**config.mk**
```make
export PLATFORM = ihp-sg13g2
export DESIGN_NAME = rueckschreib_einheit
export DESIGN_NICKNAME = d
export VERILOG_FILES = /design/src/rtl/rueckschreib_einheit_pkg.sv /design/src/rtl/rueckschreib_fifo.sv /design/src/rtl/rueckschreib_einheit.sv
export SDC_FILE = /design/constraint.sdc
export NUM_CORES = 1
export LEC_CHECK = 0
export BUFFER_PORTS_ARGS = -buffer_cell sg13g2_buf_4
export CAP_MARGIN = 0
export CORE_MARGIN = 24
export CORE_UTILIZATION = 49
export DETAILED_ROUTE_END_ITERATION = 8
export PLACE_DENSITY = 0.7
export SLEW_MARGIN = 20
export SYNTH_ARGS = -nofsm -noshare
export SYNTH_HDL_FRONTEND = slang
export SYNTH_SLANG_ARGS = --single-unit
```
**constraint.sdc**
```tcl
create_clock -name Clock -period 4.9 [get_ports Clock]
set_input_delay 0.98 -clock Clock [delete_from_list [all_inputs] [get_ports Clock]]
set_output_delay 0.98 -clock Clock [all_outputs]
set_load 0.02 [all_outputs]
```
**src/rtl/rueckschreib_einheit_pkg.sv**
```systemverilog
// ---------------------------------------------------------------------------
// rueckschreib_einheit_pkg
// Shared constants and types for the writeback stage. Register file and
// decoder use the same widths and the same register-0 constant.
//   ADRESSBREITE   register address width
//   DATENBREITE    register data width
//   REGISTERANZAHL number of architectural registers
//   NULLREGISTER   hard-wired zero register (never written, never pending)
//   schreibQuelle_t which source filled the writeback output slot
// ---------------------------------------------------------------------------
package rueckschreib_einheit_pkg;

    localparam int ADRESSBREITE   = 6;
    localparam int DATENBREITE    = 32;
    localparam int REGISTERANZAHL = 2 ** ADRESSBREITE;
    localparam int NULLREGISTER   = 0;

    typedef enum logic [1:0] {
        QUELLE_KEINE = 2'd0,
        QUELLE_ALU   = 2'd1,
        QUELLE_LADEN = 2'd2
    } schreibQuelle_t;

endpackage

```
**src/rtl/rueckschreib_fifo.sv**
```systemverilog
// ---------------------------------------------------------------------------
// rueckschreib_fifo
// Synchronous FIFO buffering load results until the writeback port is free.
//   Clock, Reset   rising-edge clock, asynchronous active-high reset
//   Schieben       push EingangsDaten (ignored when full unless popping too)
//   Holen          pop the head entry (ignored when empty)
//   EingangsDaten  entry to push
//   KopfDaten      current head entry (valid when Leer=0)
//   Voll, Leer     occupancy flags
// TIEFE must be a power of two so the pointers wrap by plain overflow.
// ---------------------------------------------------------------------------
module rueckschreib_fifo #(
    parameter int TIEFE  = 4,
    parameter int BREITE = 38
) (
    input  logic              Clock,
    input  logic              Reset,
    input  logic              Schieben,
    input  logic              Holen,
    input  logic [BREITE-1:0] EingangsDaten,
    output logic [BREITE-1:0] KopfDaten,
    output logic              Voll,
    output logic              Leer
);

    localparam int ZB = $clog2(TIEFE);
    localparam int AB = ZB + 1;
    localparam logic [ZB-1:0] ZEIGER_EINS = ZB'(1);
    localparam logic [AB-1:0] ANZAHL_EINS = AB'(1);
    localparam logic [AB-1:0] ANZAHL_VOLL = AB'(TIEFE);

    logic [BREITE-1:0] speicher [TIEFE];
    logic [ZB-1:0]     schreibZeiger;
    logic [ZB-1:0]     leseZeiger;
    logic [AB-1:0]     anzahl;
    logic              schreiben;
    logic              lesen;

    assign Voll      = (anzahl == ANZAHL_VOLL);
    assign Leer      = (anzahl == '0);
    assign lesen     = Holen && !Leer;
    // A pop frees the slot on the same edge, so a full FIFO may still push.
    assign schreiben = Schieben && (!Voll || lesen);
    assign KopfDaten = speicher[leseZeiger];

    // NOTE: the storage array has no reset; only pointers and count define
    // validity, so stale contents are never observable.
    always_ff @(posedge Clock) begin
        if (schreiben) begin
            speicher[schreibZeiger] <= EingangsDaten;
        end
    end

    // NOTE: sequential state uses non-blocking assignments so every register
    // samples pre-edge values regardless of statement order.
    always_ff @(posedge Clock or posedge Reset) begin
        if (Reset) begin
            schreibZeiger <= '0;
            leseZeiger    <= '0;
            anzahl        <= '0;
        end else begin
            if (schreiben) begin
                schreibZeiger <= schreibZeiger + ZEIGER_EINS;
            end
            if (lesen) begin
                leseZeiger <= leseZeiger + ZEIGER_EINS;
            end
            case ({schreiben, lesen})
                2'b10:   anzahl <= anzahl + ANZAHL_EINS;
                2'b01:   anzahl <= anzahl - ANZAHL_EINS;
                default: anzahl <= anzahl;
            endcase
        end
    end

endmodule

```
**src/rtl/rueckschreib_einheit.sv**
```systemverilog
// ---------------------------------------------------------------------------
// rueckschreib_einheit
// Writeback stage: owns the register-file write port, merges single-cycle
// ALU results with buffered load results (ALU has priority) and tracks one
// pending-load bit per register for decoder stall decisions.
//   Clock, Reset                       clock, asynchronous active-high reset
//   AluGueltig/AluRegister/AluDaten    ALU result, no backpressure
//   SpeicherGueltig/SpeicherBereit     load-result handshake
//   SpeicherRegister/SpeicherDaten     load result payload
//   Reservieren/ReservierRegister      mark a register pending at load issue
//   ReservierBereit                    0 while that register is pending
//   QuellRegister1/2, Belegt1/2        decoder source lookup of pending bits
//   ZielRegister/ZielDaten/Schreibsignal registered register-file write port
// ---------------------------------------------------------------------------
module rueckschreib_einheit
    import rueckschreib_einheit_pkg::*;
#(
    parameter int TIEFE        = 4,
    parameter int DATENBREITE  = rueckschreib_einheit_pkg::DATENBREITE,
    parameter int ADRESSBREITE = rueckschreib_einheit_pkg::ADRESSBREITE
) (
    input  logic                    Clock,
    input  logic                    Reset,
    input  logic                    AluGueltig,
    input  logic [ADRESSBREITE-1:0] AluRegister,
    input  logic [DATENBREITE-1:0]  AluDaten,
    input  logic                    SpeicherGueltig,
    output logic                    SpeicherBereit,
    input  logic [ADRESSBREITE-1:0] SpeicherRegister,
    input  logic [DATENBREITE-1:0]  SpeicherDaten,
    input  logic                    Reservieren,
    input  logic [ADRESSBREITE-1:0] ReservierRegister,
    output logic                    ReservierBereit,
    input  logic [ADRESSBREITE-1:0] QuellRegister1,
    input  logic [ADRESSBREITE-1:0] QuellRegister2,
    output logic                    Belegt1,
    output logic                    Belegt2,
    output logic [ADRESSBREITE-1:0] ZielRegister,
    output logic [DATENBREITE-1:0]  ZielDaten,
    output logic                    Schreibsignal
);

    localparam int REGISTER      = 2 ** ADRESSBREITE;
    localparam int EINTRAGBREITE = ADRESSBREITE + DATENBREITE;
    localparam logic [ADRESSBREITE-1:0] REG_NULL = ADRESSBREITE'(NULLREGISTER);

    // ------------------------------------------------------------ load FIFO
    logic                     fifoVoll;
    logic                     fifoLeer;
    logic                     fifoSchieben;
    logic                     fifoHolen;
    logic [EINTRAGBREITE-1:0] kopfEintrag;
    logic [ADRESSBREITE-1:0]  kopfRegister;
    logic [DATENBREITE-1:0]   kopfDaten;

    assign SpeicherBereit = !fifoVoll;
    assign fifoSchieben   = SpeicherGueltig && SpeicherBereit;
    // The head is consumed whenever the ALU leaves the slot free, even for
    // register 0, so a zero-register load never blocks the queue.
    assign fifoHolen      = !AluGueltig && !fifoLeer;
    assign {kopfRegister, kopfDaten} = kopfEintrag;

    rueckschreib_fifo #(
        .TIEFE  (TIEFE),
        .BREITE (EINTRAGBREITE)
    ) ladePuffer (
        .Clock         (Clock),
        .Reset         (Reset),
        .Schieben      (fifoSchieben),
        .Holen         (fifoHolen),
        .EingangsDaten ({SpeicherRegister, SpeicherDaten}),
        .KopfDaten     (kopfEintrag),
        .Voll          (fifoVoll),
        .Leer          (fifoLeer)
    );

    // --------------------------------------------------------- output stage
    schreibQuelle_t quelleWahl;
    schreibQuelle_t ausgabeQuelle;

    // NOTE: every combinational output gets a default before any branch so
    // no path leaves it unassigned and no latch is inferred.
    always_comb begin
        quelleWahl = QUELLE_KEINE;
        if (AluGueltig) begin
            quelleWahl = QUELLE_ALU;
        end else if (!fifoLeer) begin
            quelleWahl = QUELLE_LADEN;
        end
    end

    always_ff @(posedge Clock or posedge Reset) begin
        if (Reset) begin
            ZielRegister  <= '0;
            ZielDaten     <= '0;
            Schreibsignal <= 1'b0;
            ausgabeQuelle <= QUELLE_KEINE;
        end else begin
            ausgabeQuelle <= quelleWahl;
            case (quelleWahl)
                QUELLE_ALU: begin
                    ZielRegister  <= AluRegister;
                    ZielDaten     <= AluDaten;
                    Schreibsignal <= (AluRegister != REG_NULL);
                end
                QUELLE_LADEN: begin
                    ZielRegister  <= kopfRegister;
                    ZielDaten     <= kopfDaten;
                    Schreibsignal <= (kopfRegister != REG_NULL);
                end
                default: begin
                    Schreibsignal <= 1'b0;
                end
            endcase
        end
    end

    // ----------------------------------------------------- pending scoreboard
    logic [REGISTER-1:0] belegtBits;
    logic [REGISTER-1:0] belegtNaechst;

    // Clear on the edge the register file captures a load write; a
    // reservation on the same edge is applied afterwards and therefore wins.
    // ALU writes never touch the pending bits.
    always_comb begin
        belegtNaechst = belegtBits;
        if (Schreibsignal && (ausgabeQuelle == QUELLE_LADEN)) begin
            belegtNaechst[ZielRegister] = 1'b0;
        end
        if (Reservieren && (ReservierRegister != REG_NULL)) begin
            belegtNaechst[ReservierRegister] = 1'b1;
        end
    end

    always_ff @(posedge Clock or posedge Reset) begin
        if (Reset) begin
            belegtBits <= '0;
        end else begin
            belegtBits <= belegtNaechst;
        end
    end

    // Bit 0 is never set, so register 0 reads as free everywhere.
    assign Belegt1         = belegtBits[QuellRegister1];
    assign Belegt2         = belegtBits[QuellRegister2];
    assign ReservierBereit = !belegtBits[ReservierRegister];

endmodule
```
**Word level (Yosys, flattened, before mapping)**

Memories as Yosys holds them, arrays and structs flattened.
Cells that the tools add are included.
Widths: inputs -> output; s select.

- Bits in registers: 112
- Bits in writable memories: 152
- Input port bits: 99
- Output and inout port bits: 43
- Word-level logic and storage cells: 67
- Memories kept: 1

Memory list:

| name | depth | bits a word | read ports | clocked after memory_dff | wr ports | line | source |
|---|---|---|---|---|---|---|---|
| ladePuffer.speicher | 4 | 38 | 1 | 0 | 1 | rueckschreib_fifo.sv:32 | `logic [BREITE-1:0] speicher [TIEFE];` |

- $add $sub $neg: 4
- Magnitude comparators: 6
- Equality and inequality tests: 6
- Multiplexer cells: 20
- Bitwise gates (word level): 3
- Reduce and logical (&&, ||, !) cells: 19

Operators by type and width:

| cell | number |
|---|---|
| $mux 64 | 2 |
| $and 64x64->64 | 1 |
| $not 64->64 | 1 |
| $or 64x64->64 | 1 |
| $pmux 32 s2 | 1 |
| $lt 6x7->1 const B | 4 |
| $bmux 1 s6 | 3 |
| $reduce_bool 6->1 | 3 |
| $demux 1 s6 | 2 |
| $ge 6x1->1 const B | 2 |
| $pmux 6 s2 | 1 |
| $logic_and 1x1->1 | 8 |
| $mux 1 | 7 |
| $eq 2x2->1 const B | 3 |
| $pmux 3 s2 | 1 |
| $add 2x1->2 const B | 2 |
| $eq 2x1->1 const B | 2 |
| $logic_not 1->1 | 4 |
| $mux 2 | 2 |
| $reduce_bool 2->1 | 2 |
| $add 3x1->3 const B | 1 |
| $eq 3x3->1 const B | 1 |
| $logic_not 3->1 | 1 |
| $sub 3x1->3 const B | 1 |
| other kinds (2) | 2 |

**Logic depth before layout (Yosys ltp)**

Gate-level depths: netlist of run 1.

- Depth after elaboration: 9
- Depth in mapped cells: 9
- Gate-level depth less buffers: 5

**By module**

Synthesis of run 1 repeated with hierarchy kept, for this count alone.

- Cells, all modules: 1081
- Area total of the unflattened synthesis: 24813.6 um^2

Modules (own cells, without submodules):

| module | times used | cells each | area an instance (um^2) |
|---|---|---|---|
| rueckschreib_fifo | 1 | 421 | 12996.5 |
| rueckschreib_einheit | 1 | 660 | 11817.1 |

**Least setup slack after synthesis of run 1**

OpenSTA, ideal clock, no wires.

- Path type: input port to output port
- From: in ReservierRegister[0]
- To: out ReservierBereit
- Arrival: 1958 ps
- Required time: 3920 ps
- Path slack: 1962 ps
- Stages on the path: 7
- Path through: buf_4 buf_8 mux2_1 mux4_1 o21ai_1 o21ai_1 nor4_1

- Word-level cells in the longest chain between the ends: 3

RTL lines:

| item | line | source |
|---|---|---|
| from (decl) | rueckschreib_einheit.sv:32 | `input logic [ADRESSBREITE-1:0] ReservierRegister,` |
| $bmux 1 s6 | rueckschreib_einheit.sv:146 | `assign ReservierBereit = !belegtBits[ReservierRegister];` |
| $mux 1 (implied by the code) | rueckschreib_einheit.sv:146 |  |
| $logic_not 1->1 | rueckschreib_einheit.sv:146 |  |
| to (decl) | rueckschreib_einheit.sv:33 | `output logic ReservierBereit,` |

Every way passes these cells. The select of a mux whose other input is x is not followed.

**Final worst setup path of run 1**

Same ends and word-level chain as after synthesis.

==> results.json, run 1 <==
{
  "status": "finished clean",
  "tns_ns": 0,
  "arrival_ns": 2.55,
  "clk_latency_ns": 0.30,
  "die_area_sq_um": 73980,
  "path_common_cell": "buf_1",
  "synth_area_sq_um": 24580,
  "hpwl_um": 38820,
  "grt_pass1_wl_um": 74590,
  "dr_wl_metal3_um": 22860,
  "crit_path_start_kind": "input pin",
  "rsz0062_at_grt": "false",
  "io_pins": 142,
  "vias_per_cell": 6.538,
  "min_from": "ladePuffer.speicher[2][4]$_DFFE_PP_",
  "routed.top_layer": "Metal5",
  "route.metal4.wl_um": 1429,
  "synthSimpleGateAreaFrac_pct": 8.621,
  "synth_cell_types": 33,
  "holdWs_ns": 0.3136,
  "leakagePower_nw": 1471,
  "r2r_end": "ladePuffer.speicher[2][35]$_DFFE_PP_",
  "synth_compound_area_share_pct": 8.009,
  "path_buf_inv": 5,
  "post-cts-setup-buffers": 0,
  "cts_hold_buffers": 0,
  "crit_required_ns": 3.92,
  "hold_end": "ladePuffer.speicher[2][4]$_DFFE_PP_",
  "portBuffers": 141,
  "setup_viol": 0,
  "vias": 9435,
  "die_w_um": 272.0,
  "floorplan.core_area_sq_um": 49040,
  "cts-root-buf": "buf_8",
  "path_delay_family": "buffers and inverters",
  "layout-drive-gt1-share_pct": 14.14,
  "p_per_area_nw_per_um2": 308.8,
  "drt-total-wl_um": 49590,
  "yosysSeqAreaShare_pct": 52.61,
  "nNetsFinal": 1537,
  "ys_warn_count": 1,
  "r2r_cells": 7,
  "fin_skew_ns": 0.009043,
  "crit_chain": "buf_4 > buf_1 > buf_1 > buf_1 > mux2_1 > mux4_1 > nand2_1 > nand4_1 > nor4_1 > buf_4",
  "final.fill_count": 2381,
  "worst_ir_drop_vdd_mv": 10.75,
  "grt_pass1_vias": 9986,
  "htree_num_levels": 3,
  "synth_cells": 1103,
  "synth_xor_area_share_pct": 0.4133,
  "cap_violations": 0,
  "start_util_pct": 50.13,
  "fp-row-count": 58,
  "ant_nets": 0,
  "gp_congestion": 0.5395,
  "drv_fanout": 0,
  "grt_antenna_before_repair": 0,
  "die_y_um": 272.0,
  "cts_resized": 0,
  "cts_tree": "done",
  "fin_crit_sh_pct": 71.98,
  "max_freq_mhz": 283.5,
  "drc": 0,
  "avgSynthCellArea_sq_um": 22.29,
  "metal2Wirelength_um": 25290,
  "period_needed_ns": 3.527,
  "crit_fanout": 7,
  "track_usage_pct": 8.744,
  "routedWlPerCell_um": 34.37,
  "ys_ff_latch": 264,
  "place_area_sq_um": 27200,
  "r2r_setup_slack_ns": 3.01,
  "relSlewSlack_pct": 75.77,
  "cpPeakStageDelay_ns": 0.20,
  "finalHoldViolCount": 0,
  "path_class": "in2out",
  "maxSlewViolCount": 0,
  "diodes": 0,
  "clock-sinks": 264,
  "firstDrtPassIters": 5,
  "grt_max_degree": 9,
  "worst_slew_pin_slew_ns": 0.6075,
  "hold_path.class": "reg2reg",
  "drt-initial-drc-count": 446,
  "synth_mux_area_share_pct": 24.93,
  "finalInstanceArea_sq_um": 29230,
  "holdPathStages": 1,
  "r2r-start": "ladePuffer.anzahl[0]$_DFFE_PP0P_",
  "synth_comb_area_leader": "multiplexers",
  "cp-end-kind": "output pin",
  "crit_slowest_cell": "buf_1",
  "n_tap_cell": 0,
  "path_clk_slew_ns": 0.02,
  "cts_buffers": 42,
  "synthToLayoutAreaGrowth_pct": 18.89,
  "overflow": 0,
  "clk_path_buf_depth": 3
}
==> sequential cells by signal, summed over array words and instances (netlist names) <==
signal                    flops
ladePuffer.leseZeiger         2
Schreibsignal                 1
belegtBits                   64
ladePuffer.anzahl             3
ladePuffer.schreibZeiger      2
ZielDaten                    32
ladePuffer.speicher         152
ZielRegister                  6
ausgabeQuelle                 2
==> metal layers <==
layer	vias up	track usage (%)
Metal3	242	14.49
Metal1	4813	-
Metal4	3	0.3271
Metal2	4377	20.81
Metal5	-	0
==> cells in the mapped netlist <==
library cell    n  area share, %
o21ai_1       143            5.3
nand2b_2        1          0.059
nand2_1       106            3.1
nor4_1          7           0.31
nand3b_1        4           0.21
inv_1          12           0.27
buf_1          44            1.3
nor3_1          8           0.30
mux4_1         67             10
and3_1          2           0.10
nor2_1         13           0.38
nand2_2         9           0.40
buf_16          3           0.55
a21oi_2         2           0.12
nand2b_1       26           0.96
buf_2          24           0.89
dfrbpq_1      264             53
nor2_2          2          0.089
and2_1          5           0.18
nand3_1        21           0.78
xnor2_1         4           0.24
xor2_1          3           0.18
buf_4          16           0.94
nor2b_1        24           0.89
mux2_1        197             15
tiehi           1          0.030
a221oi_1        5           0.30
a22oi_1        45            2.0
a21oi_1         9           0.33
or3_1           1          0.052
nand4_1         7           0.31
or2_1          13           0.48
buf_8          15            1.4
==> logic make-up (layout without fill, tap and decap cells) <==
group | after synthesis | after routing
muxes | 264 | 264
DFF | 264 | 264
and+or+nand+nor | 249 | 249
AOI/OAI and AO/OA | 204 | 204
buffers and inverters | 114 | 303
xor gates and xnor gates | 7 | 7
other | 1 | 152
==> cell type report <==
type | instances | area (sq um) | share of cell area [%]
Inverter | 12 | 65.32 | 0.2235
Sequential cell | 264 | 12930 | 44.25
Multi-Input combinational cell | 724 | 10320 | 35.31
Tie cell | 152 | 1103 | 3.775
Timing Repair Buffer | 242 | 2780 | 9.511
Clock buffer | 49 | 2027 | 6.934
==> where the power goes <==
| group | total, mW | switching, mW | internal, mW |
|---|---|---|---|
| logic | 2.33 | 0.977 | 1.35 |
| registers | 4.74 | 0.478 | 4.26 |
| clock network | 1.96 | 0.645 | 1.32 |
| total | 9.03 | 2.10 | 6.92 |
==> worst max-delay path by stage <==
| stage | startpoint | end | slack [ns] | cells past startpoint |
|---|---|---|---|---|
| after floorplan | Reset | Schreibsignal$_DFF_PP0_ | 1.79 | 1 |
| after global placement | ReservierRegister[0] | ReservierBereit | 1.44 | 10 |
| after detailed placement | ReservierRegister[0] | ReservierBereit | 1.41 | 10 |
| after CTS | ReservierRegister[0] | ReservierBereit | 1.41 | 10 |
| after global routing | ReservierRegister[0] | ReservierBereit | 1.29 | 10 |
| final | ReservierRegister[0] | ReservierBereit | 1.37 | 10 |
==> metrics by stage <==
step	util (%)	total power, mW	setup WS [ns]	instances
after floorplan	-	6.394	1.790	1254
after CTS	59.60	9.055	1.410	1443
after detailed placement	55.46	7.086	1.411	1394
final	59.60	9.025	1.373	1443
after global routing	59.60	9.396	1.286	1443
after global placement	55.46	7.026	1.437	1394
==> layout by cell type, fill, tap and decap left out, types with 9 or more instances in the layout <==
cell,count
dfrbpq_1,264
mux2_1,197
tiehi,152
o21ai_1,143
buf_4,141
nand2_1,106
buf_1,101
mux4_1,67
a22oi_1,45
buf_16,40
nand2b_1,26
nor2b_1,24
nand3_1,21
nor2_1,13
or2_1,13
inv_1,12
nand2_2,9
a21oi_1,9
buf_8,9
No activity file was read; power rests on OpenSTA's default activity.
==> run 2: changes to the inputs <==
ABC_AREA = 1   (was unset)
clock period = 3.3 ns   (was 4.9 ns; I/O delays follow)
==> run 2 against run 1 <==
Critical path type unchanged. Via count rose by 39%. Sequential power rose by 41%. Design area rose by 4.0%. Sequential cell count did not move. Sequential share of layout area fell by 1.7 points. Largest power group unchanged. Synthesized cell count rose by 56%. Clock skew fell by 0.0046 ns. Non-clock buffer count rose by 49.
==> results.json, run 2 <==
{
  "maxSlewViolCount": 0,
  "synth_cell_types": 32,
  "rsz0062_at_grt": "false",
  "layout_common_cells": "o21ai_1 (429), nand2_1 (330), dfrbpq_1 (264)",
  "drv_fanout": 0,
  "leakagePower_nw": 1487,
  "layout-drive-gt1-share_pct": 11.22,
  "worst_ir_drop_vdd_mv": 18.03,
  "io_pins": 142,
  "synth_area_sq_um": 25730,
  "cts-root-buf": "buf_8",
  "synth_area_leaders": "dfrbpq_1 (50%), o21ai_1 (15%), nand2_1 (9.3%)",
  "crit_fanout": 8,
  "nNetsFinal": 2189,
  "synth.largest_area_cell": "dfrbpq_1",
  "cp-end-kind": "output pin",
  "totalPowerFinal_mw": 12.69,
  "worst_slew_pin_slew_ns": 0.5370,
  "fin_skew_ns": 0.004448,
  "path_class": "in2out",
  "synth.most_common_cell": "o21ai_1",
  "setup_viol": 0,
  "drt-total-wl_um": 58950,
  "vias": 13157,
  "routedWlPerCell_um": 28.14,
  "die_w_um": 277.1,
  "cts_buffers": 42,
  "p_per_area_nw_per_um2": 417.7,
  "portBuffers": 141,
  "fin_util_pct": 59.50,
  "grt_max_degree": 9,
  "clk_path_buf_depth": 3,
  "crit_required_ns": 2.64,
  "die_area_sq_um": 76810,
  "cts_tree": "done",
  "netlist_top_cells_count": "o21ai_1 (429), nand2_1 (330), dfrbpq_1 (264), inv_1 (169), nand3_1 (125)",
  "layout_commonest_cell": "o21ai_1",
  "grt_antenna_before_repair": 0,
  "die_y_um": 277.1,
  "cts_hold_buffers": 0,
  "n_tap_cell": 0,
  "drc": 0,
  "top_register": "ladePuffer.speicher",
  "arrival_ns": 1.91,
  "drt-initial-drc-count": 792,
  "relSlewSlack_pct": 78.58,
  "synth_cells": 1724,
  "htree_num_levels": 3,
  "r2r_setup_slack_ns": 1.60,
  "max_freq_mhz": 389.8,
  "post-cts-setup-buffers": 0,
  "yosysSeqAreaShare_pct": 50.27,
  "ys_warn_count": 1,
  "yosysTopAreaCellShare_pct": 50.27,
  "avgSynthCellArea_sq_um": 14.92,
  "fin_crit_sh_pct": 77.75,
  "diodes": 0,
  "grt_pass1_wl_um": 89830,
  "floorplan.core_area_sq_um": 51060,
  "period_needed_ns": 2.566,
  "finalHoldViolCount": 0,
  "cts_resized": 0,
  "hold_path.class": "reg2reg",
  "crit_path_start_kind": "input pin",
  "synthToLayoutAreaGrowth_pct": 18.09,
  "track_usage_pct": 9.875,
  "ys_ff_latch": 264,
  "cap_violations": 0,
  "largest_reg_flops": 152,
  "path_clk_slew_ns": 0.03,
  "reg_top3": "ladePuffer.speicher x152, belegtBits x64, ZielDaten x32",
  "clk_latency_ns": 0.31,
  "ant_nets": 0,
  "tns_ns": 0,
  "firstDrtPassIters": 4,
  "clock-sinks": 264,
  "synthFlopType": "dfrbpq_1",
  "hpwl_um": 46460,
  "status": "finished clean",
  "gp_congestion": 0.6013,
  "start_util_pct": 50.39,
  "overflow": 0,
  "vias_per_cell": 6.280,
  "grt_pass1_vias": 13031,
  "fp-row-count": 59
}
==> run 2: changes by cell type after synthesis, sizes merged, moves of 17 or more <==
cell	before	now
nor2	15	42
a21o	0	33
nand2b	27	7
nand3	21	125
o21ai	143	429
mux2	197	0
nand2	115	345
mux4	67	0
nor3	8	25
a21oi	11	61
inv	12	186
buf	102	120
==> run 2: cell families after synthesis <==
kind of cell / after synthesis / share of synthesized area [%]
other: 1 / 0.02821
AOI/OAI and AO/OA: 559 / 20.47
xor gates and xnor gates: 6 / 0.3385
DFF: 264 / 50.27
buffers and inverters: 306 / 10.40
and+or+nand+nor: 588 / 18.49
==> run 2: area by class of cell <==
type,instances,area [sq um]
Fill cell,2728,20680
Timing Repair Buffer,291,3139
Tie cell,152,1103
Inverter,186,1069
Multi-Input combinational cell,1153,10110
Clock buffer,49,2027
Sequential cell,264,12930
==> run 2: per-stage QoR <==
| stage | std cells | setup slack [ns] | area, sq um | hold WS [ns] |
|---|---|---|---|---|
| 2_1_floorplan | 1875 | 0.5102 | 26820 | 0.2651 |
| 3_3_place_gp | 2046 | 0.7940 | 28360 | 0.2759 |
| 3_5_place_dp | 2046 | 0.7873 | 28360 | 0.2794 |
| 4_1_cts | 2095 | 0.7817 | 30380 | 0.2882 |
| 5_1_grt | 2095 | 0.6109 | 30380 | 0.2996 |
| 6_report | 2095 | 0.7343 | 30380 | 0.2850 |
==> run 2: per-layer routing <==
metal	GRT usage, %	vias up	share of wire [%]	routed length, um
Metal1	-	6519	-	-
Metal2	23.10	6090	48	28180
Metal3	16.50	538	46	27230
Metal4	0.5857	10	5.9	3496
Metal5	0	-	0.071	42
==> run 2: power by group <==
part	switching [mW]	total (mW)	internal [mW]
combinational	1.92	3.09	1.17
clock	0.969	2.92	1.95
sequential	0.588	6.68	6.09
==> run 2: worst paths after layout <==
check	depth (start not counted)	to	startpoint
setup / recovery	12	ReservierBereit	ReservierRegister[0]
hold reg to reg	2	ladePuffer.speicher[1][21]$_DFFE_PP_	ladePuffer.speicher[1][21]$_DFFE_PP_
setup reg to reg	11	ladePuffer.speicher[1][4]$_DFFE_PP_	ladePuffer.anzahl[0]$_DFFE_PP0P_
hold / removal	2	ladePuffer.speicher[1][21]$_DFFE_PP_	ladePuffer.speicher[1][21]$_DFFE_PP_
max in group asynchronous	5	belegtBits[5]$_DFF_PP0_	Reset
min in group asynchronous	2	belegtBits[48]$_DFF_PP0_	Reset
==> run 2: worst max-delay path, stage by stage <==
cell and delay, ns:
buf_4 0.10, nand3_1 0.38, buf_1 0.21, inv_2 0.07
nand2_1 0.06, o21ai_1 0.05, nor2_1 0.06, a21oi_1 0.08
nor2_1 0.06, nand2_1 0.04, nor2_1 0.05, buf_4 0.09
